Note: the PDK is modified. The flow below ran on IHP SG13G2 with a modified .lib file, in which the cells' delays, pin capacitances and power were randomly rescaled. The results are therefore not those of the original IHP SG13G2. The other PDK files (.lef, .gds, wire RC) are unchanged.

File: config.mk
export PLATFORM = ihp-sg13g2
export DESIGN_NAME = bram_fifo_ctrl
export DESIGN_NICKNAME = d
export VERILOG_FILES = /design/src/rtl/bram_fifo_ctrl.sv
export SDC_FILE = /design/constraint.sdc
export NUM_CORES = 1
export LEC_CHECK = 0
export BUFFER_PORTS_ARGS = -buffer_cell sg13g2_buf_1
export CAP_MARGIN = 10
export CORE_MARGIN = 22
export CORE_UTILIZATION = 39
export CTS_BUF_LIST = sg13g2_buf_16
export DETAILED_ROUTE_END_ITERATION = 7
export HOLD_SLACK_MARGIN = 0.1
export LIB_FILES = /design/modified/sg13g2_stdcell_typ_1p20V_25C.lib
export PLACE_DENSITY = 0.75
export SETUP_SLACK_MARGIN = 0.1
export SLEW_MARGIN = 15
export SYNTH_ARGS = -nofsm -noshare
export SYNTH_HDL_FRONTEND = slang
export SYNTH_SLANG_ARGS = --single-unit
export TNS_END_PERCENT = 30
File: constraint.sdc
create_clock -name clk -period 2.1 [get_ports clk]
set_input_delay 0.525 -clock clk [delete_from_list [all_inputs] [get_ports clk]]
set_output_delay 0.525 -clock clk [all_outputs]
set_load 0.03 [all_outputs]
File: src/rtl/bram_fifo_ctrl.sv
// FWFT stream FIFO over a true dual-port BRAM (A = write, B = read); 2-entry output buffer hides read latency.
// Optional almost_full/almost_empty flags are enabled by defining BRAM_FIFO_ALMOST_FLAGS_EN.
module bram_fifo_ctrl #(
    parameter int RAM_WIDTH = 16,
    parameter int RAM_DEPTH = 1024
`ifdef BRAM_FIFO_ALMOST_FLAGS_EN
    ,
    parameter int AFULL_TH  = RAM_DEPTH - 4,
    parameter int AEMPTY_TH = 4
`endif
) (
    input  logic                           clk,
    input  logic                           rst,
    input  logic                           s_valid,
    output logic                           s_ready,
    input  logic [RAM_WIDTH-1:0]           s_data,
    output logic                           m_valid,
    input  logic                           m_ready,
    output logic [RAM_WIDTH-1:0]           m_data,
    output logic [$clog2(RAM_DEPTH+3)-1:0] level,
    output logic                           wr_ena,
    output logic [$clog2(RAM_DEPTH)-1:0]   addra,
    output logic [RAM_WIDTH-1:0]           dina,
    output logic                           rd_ena,
    output logic                           wr_enb,
    output logic [RAM_WIDTH-1:0]           dinb,
    output logic                           rd_enb,
    output logic [$clog2(RAM_DEPTH)-1:0]   addrb,
    input  logic [RAM_WIDTH-1:0]           doutb
`ifdef BRAM_FIFO_ALMOST_FLAGS_EN
    ,
    output logic                           almost_full,
    output logic                           almost_empty
`endif
);

    localparam int AW = $clog2(RAM_DEPTH);
    localparam int LW = $clog2(RAM_DEPTH + 3);
    localparam logic [AW:0] DEPTH_C = (AW+1)'(RAM_DEPTH);

    logic [AW-1:0]        wr_ptr;
    logic [AW-1:0]        rd_ptr;
    logic [AW:0]          bram_cnt;
    logic                 inflight;
    logic                 out_valid;
    logic                 skid_valid;
    logic [RAM_WIDTH-1:0] out_data;
    logic [RAM_WIDTH-1:0] skid_data;

    logic                 wr_acc;
    logic                 pop;
    logic                 issue;
    logic [1:0]           occ;

    assign s_ready = !rst && (bram_cnt < DEPTH_C);
    assign wr_acc  = s_valid && s_ready;
    assign pop     = out_valid && m_ready;

    // Words already owned by the output stage, counting the one the RAM is returning.
    assign occ   = {1'b0, out_valid} + {1'b0, skid_valid} + {1'b0, inflight};
    assign issue = !rst && (bram_cnt != '0) && (occ < (2'd2 + {1'b0, pop}));

    assign wr_ena = wr_acc;
    assign addra  = wr_ptr;
    assign dina   = s_data;
    assign rd_enb = issue;
    assign addrb  = rd_ptr;
    assign rd_ena = 1'b0;
    assign wr_enb = 1'b0;
    assign dinb   = '0;

    assign m_valid = out_valid;
    assign m_data  = out_data;
    assign level   = LW'(bram_cnt) + LW'(inflight) + LW'(out_valid) + LW'(skid_valid);

    always_ff @(posedge clk or posedge rst) begin
        if (rst) begin
            wr_ptr     <= '0;
            rd_ptr     <= '0;
            bram_cnt   <= '0;
            inflight   <= 1'b0;
            out_valid  <= 1'b0;
            skid_valid <= 1'b0;
            out_data   <= '0;
            skid_data  <= '0;
        end else begin
            if (wr_acc) wr_ptr <= wr_ptr + 1'b1;
            if (issue)  rd_ptr <= rd_ptr + 1'b1;

            case ({wr_acc, issue})
                2'b10:   bram_cnt <= bram_cnt + 1'b1;
                2'b01:   bram_cnt <= bram_cnt - 1'b1;
                default: bram_cnt <= bram_cnt;
            endcase

            inflight <= issue;

            if (pop) begin
                if (skid_valid) begin
                    out_data   <= skid_data;
                    skid_valid <= inflight;
                    if (inflight) skid_data <= doutb;
                end else if (inflight) begin
                    out_data <= doutb;
                end else begin
                    out_valid <= 1'b0;
                end
            end else if (inflight) begin
                if (!out_valid) begin
                    out_valid <= 1'b1;
                    out_data  <= doutb;
                end else begin
                    skid_valid <= 1'b1;
                    skid_data  <= doutb;
                end
            end
        end
    end

`ifdef BRAM_FIFO_ALMOST_FLAGS_EN
    localparam logic [LW-1:0] AFULL_C  = LW'(AFULL_TH);
    localparam logic [LW-1:0] AEMPTY_C = LW'(AEMPTY_TH);

    always_ff @(posedge clk or posedge rst) begin
        if (rst) begin
            almost_full  <= 1'b0;
            almost_empty <= 1'b1;
        end else begin
            almost_full  <= (level >= AFULL_C);
            almost_empty <= (level <= AEMPTY_C);
        end
    end
`endif

endmodule

File: ihp-sg13g2_excerpts/config.mk
# Excerpt of ihp-sg13g2/config.mk
# The design's config.mk overrides what is set with ?=.
export DONT_USE_CELLS += \
sg13g2_lgcp_1 \
sg13g2_sighold \
sg13g2_slgcp_1 \
sg13g2_dfrbp_2
export IO_PLACER_V ?= Metal2
export IO_PLACER_H ?= Metal3
export MIN_ROUTING_LAYER    ?= Metal2
export MAX_ROUTING_LAYER    ?= Metal5
File: ihp-sg13g2_excerpts/tech.lef
# Excerpt of ihp-sg13g2/lef/sg13g2_tech.lef
LAYER Metal1
  TYPE ROUTING ;
  DIRECTION HORIZONTAL ;
  PITCH 0.42 ;
  WIDTH 0.16 ;
END Metal1
LAYER Metal2
  TYPE ROUTING ;
  DIRECTION VERTICAL ;
  PITCH 0.48 ;
  WIDTH 0.20 ;
END Metal2
LAYER Metal3
  TYPE ROUTING ;
  DIRECTION HORIZONTAL ;
  PITCH 0.42 ;
  WIDTH 0.20 ;
END Metal3
LAYER Metal4
  TYPE ROUTING ;
  DIRECTION VERTICAL ;
  PITCH 0.48 ;
  WIDTH 0.20 ;
END Metal4
LAYER Metal5
  TYPE ROUTING ;
  DIRECTION HORIZONTAL ;
  PITCH 0.42 ;
  WIDTH 0.20 ;
END Metal5
# Excerpt of ihp-sg13g2/lef/sg13g2_stdcell.lef
SITE CoreSite
  CLASS CORE ;
  SIZE 0.48 BY 3.78 ;
END CoreSite
File: ihp-sg13g2_excerpts/setRC.tcl
# Excerpt of ihp-sg13g2/setRC.tcl
# Resistance in kohm and capacitance in pF, per um of wire. Final timing uses extracted values instead.
set_layer_rc -layer Metal2 -resistance 2.53519E-03 -capacitance 1.69121E-04
set_layer_rc -layer Metal3 -resistance 1.54329E-03 -capacitance 1.82832E-04
set_layer_rc -layer Metal4 -resistance 6.31424E-04 -capacitance 1.66454E-04
set_layer_rc -layer Metal5 -resistance 6.84051E-04 -capacitance 8.57431E-05
set_wire_rc -signal -resistance 2.07259E-03 -capacitance 1.73072E-04
set_wire_rc -clock -resistance 2.48603E-03 -capacitance 1.44812E-04
File: ihp-sg13g2_excerpts/modified/cells.lib
/* Modified .lib (not the original IHP SG13G2 values) */
/* An excerpt, not the whole library; the values are the modified ones that the flow read. Cells:
   for some kinds of gate, the type with the most total area after synthesis (run 1). It also covers
   part of the worst setup path after synthesis (run 1). Some of that path's arcs have their delay
   table, with only the index points near the path's slews and loads. Further tables are examples,
   with their first few index points only. Everything else is left out. */
/* /design/modified/sg13g2_stdcell_typ_1p20V_25C.lib (modified) */
library (sg13g2_stdcell_typ_1p20V_25C) {
  delay_model : table_lookup;
  capacitive_load_unit (1,pf);
  leakage_power_unit : "1pW";
  time_unit : "1ns";
  voltage_unit : "1V";
  nom_voltage : 1.2;
  power_lut_template (POWER_7x7ds1) {
    variable_1 : input_transition_time;
    variable_2 : total_output_net_capacitance;
  }
  lu_table_template (TIMING_DELAY_7x7ds1) {
    variable_1 : input_net_transition;
    variable_2 : total_output_net_capacitance;
  }
  power_lut_template (passive_POWER_7x1ds1) {
    variable_1 : input_transition_time;
  }
  cell (sg13g2_a21oi_1) {
    area : 9.072;
    cell_leakage_power : 143.096;
    pin (Y) {
      direction : "output";
      function : "!((A1*A2)+B1)";
      timing () {
        related_pin : "A1";
        timing_sense : negative_unate;
        timing_type : combinational;
        cell_rise (TIMING_DELAY_7x7ds1) {
          index_1 ("0.0186, 0.0966");
          index_2 ("0.001, 0.0234");
          values ( \
            "0.0501939, 0.191212", \
            "0.0777331, 0.225943" \
          );
        }
      }
    }
    pin (A1) {
      direction : "input";
      capacitance : 0.0039181;
    }
    pin (A2) {
      direction : "input";
      capacitance : 0.00396434;
    }
    pin (B1) {
      direction : "input";
      capacitance : 0.00374178;
    }
  }
  cell (sg13g2_and2_1) {
    area : 9.072;
    cell_leakage_power : 172.013;
    pin (X) {
      direction : "output";
      function : "(A*B)";
      timing () {
        related_pin : "A";
        timing_sense : positive_unate;
        timing_type : combinational;
        cell_rise (TIMING_DELAY_7x7ds1) {
          index_1 ("0.0186, 0.0966");
          index_2 ("0.001, 0.0234");
          values ( \
            "0.0749162, 0.152643", \
            "0.111291, 0.190117" \
          );
        }
      }
    }
    pin (A) {
      direction : "input";
      capacitance : 0.00244086;
    }
    pin (B) {
      direction : "input";
      capacitance : 0.00243468;
    }
  }
  cell (sg13g2_buf_1) {
    area : 7.2576;
    cell_leakage_power : 186.436;
    pin (X) {
      direction : "output";
      function : "A";
      timing () {
        related_pin : "A";
        timing_sense : positive_unate;
        timing_type : combinational;
        cell_rise (TIMING_DELAY_7x7ds1) {
          index_1 ("0.0186, 0.0966, 0.174");
          index_2 ("0.001, 0.0234");
          values ( \
            "0.0467188, 0.108396", \
            "0.0779958, 0.140274", \
            "0.0975607, 0.160532" \
          );
        }
      }
      internal_power () {
        related_pin : "A";
        rise_power (POWER_7x7ds1) {
          index_1 ("0.0186, 0.0966, 0.174");
          index_2 ("0.001, 0.0234, 0.039");
          values ( \
            "0.00388581, 0.00416461, 0.00415745", \
            "0.00370127, 0.00392979, 0.00398202", \
            "0.00372711, 0.00389475, 0.00390061" \
          );
        }
      }
    }
    pin (A) {
      direction : "input";
      capacitance : 0.00221812;
    }
  }
  cell (sg13g2_dfrbpq_1) {
    area : 48.9888;
    cell_leakage_power : 602.409;
    pin (Q) {
      direction : "output";
      function : "IQ";
      timing () {
        related_pin : "CLK";
        timing_sense : non_unate;
        timing_type : rising_edge;
        cell_rise (TIMING_DELAY_7x7ds1) {
          index_1 ("0.0186, 0.0966, 0.174");
          index_2 ("0.001, 0.0234");
          values ( \
            "0.186011, 0.263652", \
            "0.230721, 0.309045", \
            "0.261267, 0.339448" \
          );
        }
      }
    }
    pin (CLK) {
      direction : "input";
      capacitance : 0.00243732;
      internal_power () {
        rise_power (passive_POWER_7x1ds1) {
          index_1 ("0.0186, 0.0966, 0.174");
          values ( \
            "0.00684902, 0.00660951, 0.00662588" \
          );
        }
      }
    }
    pin (D) {
      direction : "input";
      capacitance : 0.00124927;
    }
    pin (RESET_B) {
      direction : "input";
      capacitance : 0.00447626;
    }
    ff (IQ,IQN) {
      clear : "RESET_B'";
      clocked_on : "CLK";
      next_state : "D";
    }
  }
  cell (sg13g2_inv_1) {
    area : 5.4432;
    cell_leakage_power : 68.6735;
    pin (Y) {
      direction : "output";
      function : "!(A)";
      timing () {
        related_pin : "A";
        timing_sense : negative_unate;
        timing_type : combinational;
        cell_rise (TIMING_DELAY_7x7ds1) {
          index_1 ("0.0186, 0.0966, 0.174");
          index_2 ("0.001, 0.0234");
          values ( \
            "0.0168631, 0.0696155", \
            "0.0326634, 0.104451", \
            "0.0405566, 0.132045" \
          );
        }
      }
    }
    pin (A) {
      direction : "input";
      capacitance : 0.00249468;
    }
  }
  cell (sg13g2_mux2_1) {
    area : 18.144;
    cell_leakage_power : 302.997;
    pin (X) {
      direction : "output";
      function : "(!S*A0)+(S*A1)";
      timing () {
        related_pin : "A0";
        timing_sense : positive_unate;
        timing_type : combinational;
        cell_rise (TIMING_DELAY_7x7ds1) {
          index_1 ("0.0186, 0.0966, 0.174");
          index_2 ("0.001, 0.0234, 0.039");
          values ( \
            "0.10809, 0.204709, 0.265441", \
            "0.156678, 0.253753, 0.314617", \
            "0.189742, 0.288039, 0.349098" \
          );
        }
      }
    }
    pin (A0) {
      direction : "input";
      capacitance : 0.00280836;
    }
    pin (A1) {
      direction : "input";
      capacitance : 0.00291346;
    }
    pin (S) {
      direction : "input";
      capacitance : 0.00510081;
    }
  }
  cell (sg13g2_nand3_1) {
    area : 9.072;
    cell_leakage_power : 123.802;
    pin (Y) {
      direction : "output";
      function : "!(A*B*C)";
      timing () {
        related_pin : "B";
        timing_sense : negative_unate;
        timing_type : combinational;
        cell_fall (TIMING_DELAY_7x7ds1) {
          index_1 ("0.3294, 0.6408");
          index_2 ("0.001, 0.0234");
          values ( \
            "0.107588, 0.277674", \
            "0.136402, 0.35612" \
          );
        }
      }
    }
    pin (A) {
      direction : "input";
      capacitance : 0.00259179;
    }
    pin (B) {
      direction : "input";
      capacitance : 0.00270854;
    }
    pin (C) {
      direction : "input";
      capacitance : 0.00268125;
    }
  }
  cell (sg13g2_nor2_1) {
    area : 7.2576;
    cell_leakage_power : 116.093;
    pin (Y) {
      direction : "output";
      function : "!(A+B)";
      timing () {
        related_pin : "B";
        timing_sense : negative_unate;
        timing_type : combinational;
        cell_rise (TIMING_DELAY_7x7ds1) {
          index_1 ("0.0966, 0.174, 0.3294");
          index_2 ("0.039, 0.0648, 0.108");
          values ( \
            "0.290447, 0.437736, 0.683923", \
            "0.32465, 0.471869, 0.717992", \
            "0.391846, 0.543748, 0.790459" \
          );
        }
      }
    }
    pin (A) {
      direction : "input";
      capacitance : 0.0035576;
    }
    pin (B) {
      direction : "input";
      capacitance : 0.0034153;
    }
  }
  cell (sg13g2_nor2b_2) {
    area : 12.7008;
    pin (Y) {
      direction : "output";
      function : "!(A+!B_N)";
      timing () {
        related_pin : "A";
        timing_sense : negative_unate;
        timing_type : combinational;
        cell_fall (TIMING_DELAY_7x7ds1) {
          index_1 ("0.0186, 0.0966, 0.174");
          index_2 ("0.001, 0.0468");
          values ( \
            "0.0198517, 0.0754498", \
            "0.0389025, 0.121188", \
            "0.0489271, 0.155583" \
          );
        }
      }
    }
    pin (A) {
      direction : "input";
      capacitance : 0.00663583;
    }
    pin (B_N) {
      direction : "input";
      capacitance : 0.00313615;
    }
  }
  cell (sg13g2_o21ai_1) {
    area : 9.072;
    cell_leakage_power : 182.362;
    pin (Y) {
      direction : "output";
      function : "!((A1+A2)*B1)";
      timing () {
        related_pin : "A2";
        timing_sense : negative_unate;
        timing_type : combinational;
        cell_rise (TIMING_DELAY_7x7ds1) {
          index_1 ("0.0186, 0.0966");
          index_2 ("0.001, 0.0234");
          values ( \
            "0.0801228, 0.296419", \
            "0.120419, 0.345229" \
          );
        }
      }
    }
    pin (A1) {
      direction : "input";
      capacitance : 0.00350641;
    }
    pin (A2) {
      direction : "input";
      capacitance : 0.00347422;
    }
    pin (B1) {
      direction : "input";
      capacitance : 0.00333802;
    }
  }
  cell (sg13g2_or2_1) {
    area : 9.072;
    cell_leakage_power : 159.704;
    pin (X) {
      direction : "output";
      function : "(A+B)";
      timing () {
        related_pin : "A";
        timing_sense : positive_unate;
        timing_type : combinational;
        cell_rise (TIMING_DELAY_7x7ds1) {
          index_1 ("0.0186, 0.0966");
          index_2 ("0.001, 0.0234");
          values ( \
            "0.0586214, 0.127235", \
            "0.0972716, 0.166429" \
          );
        }
      }
    }
    pin (A) {
      direction : "input";
      capacitance : 0.00249344;
    }
    pin (B) {
      direction : "input";
      capacitance : 0.00232009;
    }
  }
  cell (sg13g2_tielo) {
    area : 7.2576;
    cell_leakage_power : 80.4087;
    pin (L_LO) {
      direction : "output";
      function : "0";
    }
  }
  cell (sg13g2_xnor2_1) {
    area : 14.5152;
    cell_leakage_power : 268.778;
    pin (Y) {
      direction : "output";
      function : "!(A^B)";
      timing () {
        related_pin : "A";
        timing_sense : non_unate;
        timing_type : combinational;
        cell_rise (TIMING_DELAY_7x7ds1) {
          index_1 ("0.0186, 0.0966, 0.174");
          index_2 ("0.001, 0.0234, 0.039");
          values ( \
            "0.0538521, 0.184551, 0.273584", \
            "0.0811184, 0.216397, 0.30579", \
            "0.0980567, 0.243903, 0.334069" \
          );
        }
      }
      internal_power () {
        related_pin : "B";
        rise_power (POWER_7x7ds1) {
          index_1 ("0.0186, 0.0966, 0.174");
          index_2 ("0.001, 0.0234, 0.039");
          values ( \
            "0.0093865, 0.00934749, 0.00913453", \
            "0.00898861, 0.00917464, 0.00912944", \
            "0.0089952, 0.00919109, 0.0091262" \
          );
        }
      }
    }
    pin (A) {
      direction : "input";
      capacitance : 0.00489096;
    }
    pin (B) {
      direction : "input";
      capacitance : 0.00442683;
    }
  }
}
The following results are with the modified .lib, not the original.
; Word level (Yosys, flattened, before mapping)
; Index checks and enable logic that the tools add are counted.
[classes]
n_eq_ne = 7
n_lt_le_gt_ge = 2
muxes = 18
n_addsub = 10
reduce_logical = 15
[op_table]
columns = operator, count
row1 = $mux 16, 9
row2 = $add 11x1->11, 3
row3 = $pmux 11 s2, 1
row4 = $add 10x1->10 const B, 2
row5 = $add 11x1->11 const B, 1
row6 = $lt 11x11->1 const B, 1
row7 = $reduce_bool 11->1, 1
row8 = $sub 11x1->11 const B, 1
row9 = $mux 1, 8
row10 = $ne 2x2->1 const B, 4
row11 = $reduce_bool 2->1, 4
row12 = $reduce_and 3->1, 2
row13 = $logic_and 1x1->1, 5
row14 = $reduce_and 4->1, 1
row15 = $add 1x1->2, 1
row16 = $add 2x1->2, 1
row17 = $add 2x1->2 const A, 1
row18 = $eq 2x1->1 const B, 1
row19 = $eq 2x2->1 const B, 1
row20 = $lt 2x2->1, 1
row21 = $ne 2x1->1 const B, 1
row22 = $reduce_and 2->1, 1
row23 = $logic_not 1->1, 1
[totals]
ff_bits = 66
word_cells = 60
in_bits = 36
out_inout_bits = 85

; Logic depth before layout (Yosys ltp)
; Gate-level depths: netlist (run 1).
[depth]
ltp_word = 6
depth_mapped = 9
mapped_depth_nobuf = 6

; Worst setup path before layout (run 1)
; Ideal clock, no wire load.
[synth_timing]
kind = in2out
start = input m_ready
end = output rd_enb
slack_ps = 189
t_arrival_ps = 1386
cell_stages = 4
path_cell_list = nor2b_2 o21ai_1 nand3_1 nor2_1
[synth_between]
elab_chain_cells = 4
[synth_lines]
columns = item, line_no
row1 = "start, declared", 18  ; input logic m_ready,
row2 = $logic_and 1x1->1, 57  ; assign pop = out_valid && m_ready;
row3 = $add 2x1->2, 61  ; assign issue = !rst && (bram_cnt != '0) && (occ < (2'd2 + {1'b0, pop}));
row4 = $lt 2x2->1, 61
row5 = $logic_and 1x1->1, 61
row6 = "end, declared", 27  ; output logic rd_enb,
; No other way between the ends.

; Worst setup path after layout (run 1)
[layout_timing]
start = register bram_cnt[0]
end = output level[10]
[layout_between]
elab_chain_cells = 3
[layout_lines]
columns = item, line_no
row1 = "start, declared", 43  ; logic [AW:0] bram_cnt;
row2 = "start signal, assigned", 91  ; 2'b10: bram_cnt <= bram_cnt + 1'b1;
row3 = "start signal, assigned", 92  ; 2'b01: bram_cnt <= bram_cnt - 1'b1;
row4 = "start signal, assigned", 93  ; default: bram_cnt <= bram_cnt;
row5 = $add 11x1->11 (3 in a row), 74  ; assign level = LW'(bram_cnt) + LW'(inflight) + LW'(out_valid) + LW'(skid_valid);
row6 = "end, declared", 20  ; output logic [$clog2(RAM_DEPTH+3)-1:0] level,
; No other way between the ends.

; Use of the excerpt's cells after synthesis (run 1)
[synth_cell_usage]
columns = lib_cell, count, total_area_um2
row1 = dfrbpq_1, 66, 3233.3
row2 = buf_1, 58, 420.9
row3 = xnor2_1, 28, 406.4
row4 = a21oi_1, 37, 335.7
row5 = mux2_1, 17, 308.4
row6 = and2_1, 29, 263.1
row7 = nor2_1, 23, 166.9
row8 = nand3_1, 17, 154.2
row9 = o21ai_1, 8, 72.6
row10 = inv_1, 6, 32.7
row11 = or2_1, 3, 27.2
row12 = nor2b_2, 1, 12.7
row13 = tielo, 1, 7.3
row14 = types not in the excerpt (14), 76, 836.2
row15 = all cells, 370, 6277.6

; Slew, load and delay along the worst setup path after synthesis (run 1)
; Ideal clock, no wire load.
[synth_path_start]
kind = in2out
port_arrival_ns = 0.5250
[synth_arcs]
columns = lib_cell, pins, edge_in_out, input_slew_ns, fanout, load_cap_pF, cell_delay_ns
row1 = nor2b_2, A -> Y, rise -> fall, 0.0000, 5, 0.0165, 0.0320
row2 = o21ai_1, A2 -> Y, fall -> rise, 0.0458, 8, 0.0215, 0.2952
row3 = nand3_1, B -> Y, rise -> fall, 0.3349, 5, 0.0137, 0.2050
row4 = nor2_1, B -> Y, fall -> rise, 0.1547, 5, 0.0412, 0.3287
[synth_path_end]
t_arrival_ns = 1.3859
t_required_ns = 1.5750
slack_ns = 0.1891

The following results are with the modified .lib, not the original.
==> metrics.md, run 1 <==
| Metric | Value |
|---|---|
| Ant diodes | 0 |
| Max Cap Viol | 0 |
| Pin count of the biggest net entering global routing | 17 |
| Hold crit path type | flop to flop |
| Rel. slew slack | 86.3% |
| CP required | 1.57 ns |
| Ys flop type | dfrbpq_1 |
| TAP cells | 0 |
| WHS | 0.319 ns |
| Post-place setup slack | between 0.15 and 0.2 ns |
| Status | complete, but fails checks |
| Worst VDD drop | 6.68 mV |
| GPL Wtd Cong | 0.537 |
| Kind of critical path | flop to output pin |
| Synthesized area per cell | about 17 um2 |
| F_max | ~520 MHz |
| Fin. Hold Viols | 0 |
| Slew @ Worst Pin | 0.344 ns |
| Clock-pin slew on the worst setup and hold paths | roughly 0.020 ns |
| Vias per inst | 5.63 |
| First-pass GRT wire length | 18600 um |
| GR Metal3 Demand/Resource | 9.38% |
| Metal4 usage | less than 1% |
| IO Pins | 121 |
| H-tree Lvls | 4 |
| Detail Route Antenna Nets | 0 |
| CP Data Arrival Time | 1.39 ns |
| Syn Std Cell Area | 6280 um2 |
| CTS Buf Count | 17 |
| Area Growth Syn to Fin | 22.4% |
| Unique masters post-synth | 27 |
| Die Height | 171 um |
| Grt ovf | 0 |
| Fin crit period | 1.92 ns |
| Initial Util | 39.7% |
| Most frequent cells in the layout | buf_1 (108), dfrbpq_1 (62), a21oi_1 (37) |
| RSZ-0062 raised after global routing | true |
| DIE AREA | 29200 um2 |
| DIE WIDTH | 171 um |
| Final setup viols | 0 |
| Hold Path Stages | 1 |
| Max-fanout violation count | 1 |
| Worst R2R Path Depth | 10 |
| Critical Path End Type | output pin |
| Syn Inst Count | 370 |
| Post-route setup slack | 0.184 ns |
| Iter 0 DRT Violations | between 100 and 150 |
| Final period util | 91.2% |
| Number of global-route vias before repair | 2895 |
| Core Box Area | 15800 um2 |
| DR DRC count | 0 |
| Layer with the highest usage | Metal2 |
| Routed Wire Length | between 10000 and 15000 um |
| GRT Total Usage | under 10% |
| CTS root buf | buf_16 |
| Fin. max-slew vios | 0 |
| Share of cells above drive strength 1 | 6.32% |
| First-pass iteration count of the detailed router | 4 |
| Post-synthesis sequential area ratio | between 50% and 60% |
| CP startpoint kind | flop |
| Vias | 2672 |
| Cell Pwr Density | 623 nW/um2 |
| Failing checks | fanout limit |
| Most common cell after layout, fill and taps aside | buf_1 |
| Clock sinks | 66 |
| Synthesis Warnings | 1 |
| Clk buf depth | 2 |
| Num rows | 33 |
| HPWL Detailed | 9590 um |
| GR Util Metal2 | 14.0% |
| CTS tree | done |
| Nets@finish | 499 |
| Yosys reg bits | 66 |
| Clk Latency, worst-skew pair | 0.20 ns |
| Final core occ | 48.6% |
| LEAKAGE | 0.772 uW |
| Antenna violations before repair | 0 |
| Post-DR wirelength/cell | 25.7 um |
| PortBufs | 70 |
| Post-Route Setup TNS | 0 ns |
| CP max FO | 7 |
| Skew final | 0.00772 ns |
[power breakdown]
group	switching, uW	internal [uW]	total, uW
Combinational	1200	578	1780
Clock	432	811	1240
Sequential	245	1510	1760
[cells by family after synthesis]
group	synth area share, %
DFF	51.5
and+or+nand+nor	17.5
muxes	4.91
AOI/OAI and AO/OA	8.84
xor gates and xnor gates	9.94
other	0.116
buffers and inverters	7.23
[through the flow]
step | cell area, um2 | instances | total power [uW]
after detailed placement | 6760 | 437 | 3520
after global routing | 7680 | 475 | 5100
final | 7680 | 475 | 4790
after floorplan | 6400 | 387 | 3030
after CTS | 7660 | 474 | 4820
after global placement | 6760 | 437 | 3470
[state kept, by name, summed over array words and instances, names as in the netlist]
register    flops
m_data         16
skid_data      16
bram_cnt       11
addra          10
addrb          10
inflight        1
m_valid         1
skid_valid      1
[synth_stat cells, types with 6 or more instances]
master    number  area share (%)
xor2_1        15             3.5
mux2_1        17             4.9
inv_1          6            0.52
nor2_1        23             2.7
buf_1         58             6.7
a21oi_1       37             5.3
o21ai_1        8             1.2
nand4_1       10             1.7
nand3_1       17             2.5
nand2_1       18             2.1
dfrbpq_1      66              52
xnor2_1       28             6.5
and2_1        29             4.2
[per-layer routing]
layer | share of wire, % | routed length (um) | vias to the layer above
Metal1 | - | - | 1449
Metal2 | 53 | 6520 | 1192
Metal3 | 46 | 5600 | 31
Metal4 | 0.83 | 102 | 0
Metal5 | 0 | 0 | -
[layout make-up]
cell class | count | area (um2)
Clock buffer | 17 | 771
Clock inverter | 14 | 76.2
Timing Repair Buffer | 115 | 847
Inverter | 6 | 32.7
Multi-Input combinational cell | 239 | 2590
Sequential cell | 66 | 3240
Fill cell | 927 | 8120
Tie cell | 18 | 131
[critical path, stage by stage, from the launching register on]
cell and delay (ns):
dfrbpq_2 0.25, or2_1 0.11, a22oi_1 0.08, o21ai_1 0.18
and2_2 0.22, nand4_1 0.12, xnor2_1 0.12, buf_2 0.12
[repair_timing]
item	in CTS	in global routing
gates resized for setup	2	8
pin swaps	2	5
hold buffers	0	0
cloned	0	0
setup buffers	6	1
setup endpoints to repair	8	8
[worst paths after layout]
check                       startpoint  slack (ns)           to
max                        bram_cnt[0]        0.18    level[10]
min                           addrb[9]        0.32     addrb[9]
max reg2reg                bram_cnt[0]        0.44  bram_cnt[3]
min reg2reg                   addrb[9]        0.32     addrb[9]
max in group asynchronous          rst        0.93   m_data[13]
min in group asynchronous          rst        0.68     addrb[3]
Note: power is estimated with default switching activity, not from simulation.
==> inputs of run 2 (changes only) <==
BUFFER_PORTS_ARGS = not set   (was -buffer_cell sg13g2_buf_1)
DONT_BUFFER_PORTS = 1   (was not set)
PLACE_DENSITY = 0.66   (was 0.75)
REMOVE_ABC_BUFFERS = 1   (was not set)
The following results are with the modified .lib, not the original.
==> run 2 against run 1 <==
  * Largest cell class unchanged
  * The flow still finishes with violations (fanout limit)
  * Count of clock-buffer cells in the layout unchanged
  * Critical path type unchanged
  * Sequential share of layout area up 2.1 points
  * Power down 0.91%
==> metrics.md, run 2 (synthesized netlist as in run 1, its figures left out) <==
| Metric | Value |
|---|---|
| CTS Buf Count | 17 |
| Post-place setup slack | between 0.2 and 0.25 ns |
| Clk Latency, worst-skew pair | 0.20 ns |
| Core Box Area | between 15000 and 20000 um2 |
| RSZ-0062 raised after global routing | false |
| First-pass GRT wire length | 18500 um |
| CTS root buf | buf_16 |
| Final setup viols | 0 |
| Clk buf depth | 2 |
| Skew final | 0.00997 ns |
| DIE AREA | 29200 um2 |
| IO Pins | between 100 and 150 |
| PnR Total Power | 4740 uW |
| CTS Hold Bufs | 0 |
| Vias per inst | roughly 6 |
| CP startpoint kind | flop |
| Most frequent cells in the layout | dfrbpq_1 (62), buf_1 (43), a21oi_1 (37) |
| LEAKAGE | 0.809 uW |
| GR Metal3 Demand/Resource | 9.94% |
| GR Util Metal2 | 13.3% |
| Final period util | 89.1% |
| Initial Util | 39.7% |
| Failing checks | fanout limit |
| Post-DR wirelength/cell | between 20 and 30 um |
| H-tree Lvls | 4 |
| Detail Route Antenna Nets | 0 |
| Grt ovf | 0 |
| CP Data Arrival Time | 1.35 ns |
| Slew @ Worst Pin | 0.392 ns |
| TAP cells | 0 |
| Hold crit path type | flop to flop |
| Num rows | 33 |
| Share of cells above drive strength 1 | 7.77% |
| CTS tree | done |
| Inst Count DP | around 370 |
| Nets@finish | 436 |
| Rel. slew slack | ~84% |
| Pin count of the biggest net entering global routing | 17 |
| Max-fanout violation count | 1 |
| Clock-pin slew on the worst setup and hold paths | ~0.020 ns |
| Vias | 2545 |
| Kind of critical path | flop to output pin |
| GPL Wtd Cong | about 0.52 |
| PortBufs | 0 |
| Clock sinks | 66 |
| Fin crit period | 1.87 ns |
| Iter 0 DRT Violations | 67 |
| Layer with the highest usage | Metal2 |
| Final core occ | 46.3% |
| Antenna violations before repair | 0 |
| Ant diodes | 0 |
| Critical Path End Type | output pin |
| Area Growth Syn to Fin | 16.6% |
| DIE WIDTH | 171 um |
| Worst VDD drop | 8.03 mV |
| DR DRC count | 0 |
| Fillers | 905 |
| Routed Wire Length | 11900 um |
| CP required | 1.57 ns |
| HPWL Detailed | between 9000 and 10000 um |
| Post-Route Setup TNS | 0 ns |
| Fin. Hold Viols | 0 |
| Number of global-route vias before repair | 2684 |
| Metal4 usage | 0% |
| Status | complete, but fails checks |
| Post-route setup slack | about 0.23 ns |
| F_max | 534 MHz |
| Max Cap Viol | 0 |
| CP max FO | 8 |
| First-pass iteration count of the detailed router | 4 |
| Cell Pwr Density | 648 nW/um2 |
| Most common cell after layout, fill and taps aside | dfrbpq_1 |
| Fin. max-slew vios | 0 |
| GRT Total Usage | under 10% |
| Flop2flop setup slack | 0.36 ns |
| Die Height | 171 um |
| Non-Filler Instances | 412 |
[run 2: cell count changes in the layout (fill, tap and decap cells not counted), sizes merged]
cell and delta:
buf -63
[run 2: final timing paths]
check | startpoint | endpoint | depth (start not counted)
max | bram_cnt[0] | level[10] | 7
max in group asynchronous | rst | m_data[14] | 3
max reg2reg | bram_cnt[0] | bram_cnt[5] | 8
min in group asynchronous | rst | bram_cnt[1] | 1
min | bram_cnt[9] | bram_cnt[9] | 1
min reg2reg | bram_cnt[9] | bram_cnt[9] | 1
[run 2: area by class of cell]
class | instances | area, um2 | share of cell area [%]
Timing Repair Buffer | 52 | 486 | 6.64
Clock inverter | 14 | 76.2 | 1.04
Clock buffer | 17 | 771 | 10.5
Tie cell | 18 | 131 | 1.78
Multi-Input combinational cell | 239 | 2590 | 35.3
Inverter | 6 | 32.7 | 0.446
Sequential cell | 66 | 3240 | 44.3
[run 2: metrics by stage]
stage	area, um2	hold slack (ns)
2_1_floorplan	5980	0.344
3_3_place_gp	6410	0.384
3_5_place_dp	6410	0.386
4_1_cts	7290	0.394
5_1_grt	7320	0.419
6_report	7320	0.393
[run 2: critical path, stage by stage (launching register included)]
cell and delay (ns):
dfrbpq_2 0.24, a21o_1 0.13, a22oi_1 0.06, o21ai_1 0.15, and2_2 0.22, nand4_1 0.11, xnor2_1 0.11, buf_2 0.12
[run 2: layer usage]
metal	routed length, um	up-vias
Metal5	0	-
Metal4	124	0
Metal3	5700	27
Metal2	6110	1198
Metal1	-	1320
[run 2: where the power goes]
group,total (uW),internal [uW],switching (uW)
Clock,1250,811,443
Combinational,1450,565,888
Sequential,2030,1520,520
Total,4740,2890,1850
[run 2: repair_timing]
action | CTS | global route
cloned | 0 | 0
pin swaps | 2 | 3
setup endpoints to repair | 8 | 10
gates resized for setup | 2 | 4
setup buffers | 4 | 4
==> inputs of run 3 (changes only) <==
CELL_PAD_IN_SITES_DETAIL_PLACEMENT = 1   (was not set)
CELL_PAD_IN_SITES_GLOBAL_PLACEMENT = 1   (was not set)
PLACE_DENSITY = not set   (was 0.66)
PLACE_DENSITY_LB_ADDON = 0.1   (was not set)
The following results are with the modified .lib, not the original.
==> run 3 against run 2 <==
  * The run still ends with fanout limit unresolved
  * Power rose by 1.4%
  * Clock power is essentially flat
  * Largest cell class unchanged
  * Highest routed layer unchanged
  * Largest power group unchanged
  * Via count decreased by 0.35%
  * Critical path type unchanged
  * Fmax fell by 2.5%
  * First-iteration DRC count increased by 97%
  * Sequential share of layout area is 0.51 points lower
  * Clock skew fell by 0.0050 ns
  * Hold slack got worse by 0.070 ns
  * Cell count increased by 1.2%
  * Core utilization up 0.52 points
  * Non-clock buffer count up 5
  * Sequential power about the same
==> metrics.md, run 3 (synthesized netlist as in run 1, its figures left out) <==
| Metric | Value |
|---|---|
| Status | complete, but fails checks |
| Failing checks | fanout limit |
| Hold crit path type | flop to flop |
| Area after DPL | 6500 um2 |
| Final core occ | 46.8% |
| Area Growth Syn to Fin | 17.9% |
| Core Box Area | roughly 16000 um2 |
| Post-DR wirelength/cell | 31.1 um |
| Clock-pin slew on the worst setup and hold paths | 0.02 ns |
| LEAKAGE | 0.752 uW |
| Number of global-route vias before repair | 2850 |
| Vias per inst | 6.08 |
| Final period util | 91.4% |
| Iter 0 DRT Violations | 132 |
| Detail Route Antenna Nets | 0 |
| Cell Pwr Density | about 650 nW/um2 |
| Rel. slew slack | between 80 and 90% |
| Share of cells above drive strength 1 | 8.87% |
| Post-Route Setup TNS | 0 ns |
| Worst VDD drop | 5.60 mV |
| Clk buf depth | 2 |
| Kind of critical path | flop to output pin |
| H-tree Lvls | 4 |
| Fin. Hold Viols | 0 |
| CTS tree | done |
| Critical Path End Type | output pin |
| Nets@finish | 441 |
| Initial Util | approximately two fifths |
| Clock sinks | 66 |
| Final setup viols | 0 |
| GPL Wtd Cong | 0.518 |
| Skew final | about 0.005 ns |
| Ant diodes | 0 |
| CP required | 1.57 ns |
| WHS | 0.323 ns |
| Grt ovf | 0 |
| GRT Total Usage | around 6% |
| TAP cells | 0 |
| Pin count of the biggest net entering global routing | 17 |
| DIE AREA | 29200 um2 |
| Most common cell after layout, fill and taps aside | dfrbpq_1 |
| Die Height | 171 um |
| Fin. max-slew vios | 0 |
| CTS root buf | buf_16 |
| RSZ-0062 raised after global routing | true |
| Routed Wire Length | about 13000 um |
| Antenna violations before repair | 0 |
| Post-route setup slack | 0.181 ns |
| CP startpoint kind | flop |
| DR DRC count | 0 |
| F_max | 521 MHz |
| CP Data Arrival Time | between 1 and 1.5 ns |
| CTS Buf Count | 17 |
| First-pass GRT wire length | 19700 um |
| Slew @ Worst Pin | 0.423 ns |
| CP max FO | 7 |
| IO Pins | 121 |
| Max-fanout violation count | 1 |
| Most frequent cells in the layout | dfrbpq_1 (63), buf_1 (43), a21oi_1 (37) |
| Post-place setup slack | approximately 0.17 ns |
| Clk Latency, worst-skew pair | 0.20 ns |
| First-pass iteration count of the detailed router | 4 |
| Crit-path slowest cell | dfrbpq_2 |
| Fin crit period | 1.92 ns |
| DIE WIDTH | 171 um |
| Max Cap Viol | 0 |
| CP cell instances | a21o_1 -> a22oi_1 -> o21ai_1 -> and2_2 -> buf_2 -> nand2_1 -> xnor2_1 -> buf_8 |
| Max incr delay on CP | 0.24 ns |
| Fin area | 7400 um2 |
| PortBufs | 0 |
| Num rows | 33 |
| Vias | 2536 |
| HPWL Detailed | 9790 um |
## run 3: layout make-up
| cell class | instances | area [um2] |
|---|---|---|
| inverters | 6 | 32.7 |
| clock buffers | 17 | 771 |
| repair buffers | 57 | 566 |
| clock inverters | 14 | 76.2 |
| fillers | 1048 | 8400 |
| multi-input cells | 239 | 2590 |
| tie cells | 18 | 131 |
| flip-flops and latches | 66 | 3240 |
## run 3: path summary, 6_finish.rpt
check	startpoint	to	slack (ns)	cells after the start
max	inflight	level[4]	0.18	8
min	bram_cnt[3]	bram_cnt[3]	0.32	1
max reg2reg	m_valid	bram_cnt[6]	0.39	8
min reg2reg	bram_cnt[3]	bram_cnt[3]	0.32	1
max in group asynchronous	rst	m_data[4]	1.00	3
min in group asynchronous	rst	addrb[4]	0.62	1
## run 3: power breakdown
group / internal (uW) / total (uW) / switching (uW)
Clock: 812 / 1280 / 464
Combinational: 595 / 1510 / 910
Sequential: 1510 / 2030 / 514
Total: 2920 / 4810 / 1890
## run 3: stage by stage
stage	cells	total power, uW
6_report	417	4810
5_1_grt	417	5130
4_1_cts	414	4870
3_5_place_dp	380	3540
3_3_place_gp	380	3520
2_1_floorplan	329	2960
## run 3: worst max-delay path, delay by kind of cell (launching register included)
family | cells | cell delay (ns)
AO/OA/AOI/OAI | 3 | 0.36
AND/OR/NAND/NOR | 2 | 0.28
XOR/XNOR | 1 | 0.12
flip-flops | 1 | 0.24
buffers and inverters | 2 | 0.21
## run 3: timing repair
item / CTS / global route
setup endpoints to repair: 8 / 10
pin swaps: 2 / 3
hold buffers: 0 / 0
setup buffers: 3 / 3
hold endpoints to repair: 0 / 0
resized for setup: 2 / 3
## run 3: metal layers
| metal | GRT usage, % | routed length (um) | vias up |
|---|---|---|---|
| Metal5 | 0 | 0 | - |
| Metal2 | 14.8 | 6840 | 1190 |
| Metal3 | 10.3 | 6080 | 10 |
| Metal1 | - | - | 1336 |
| Metal4 | 0 | 49 | 0 |
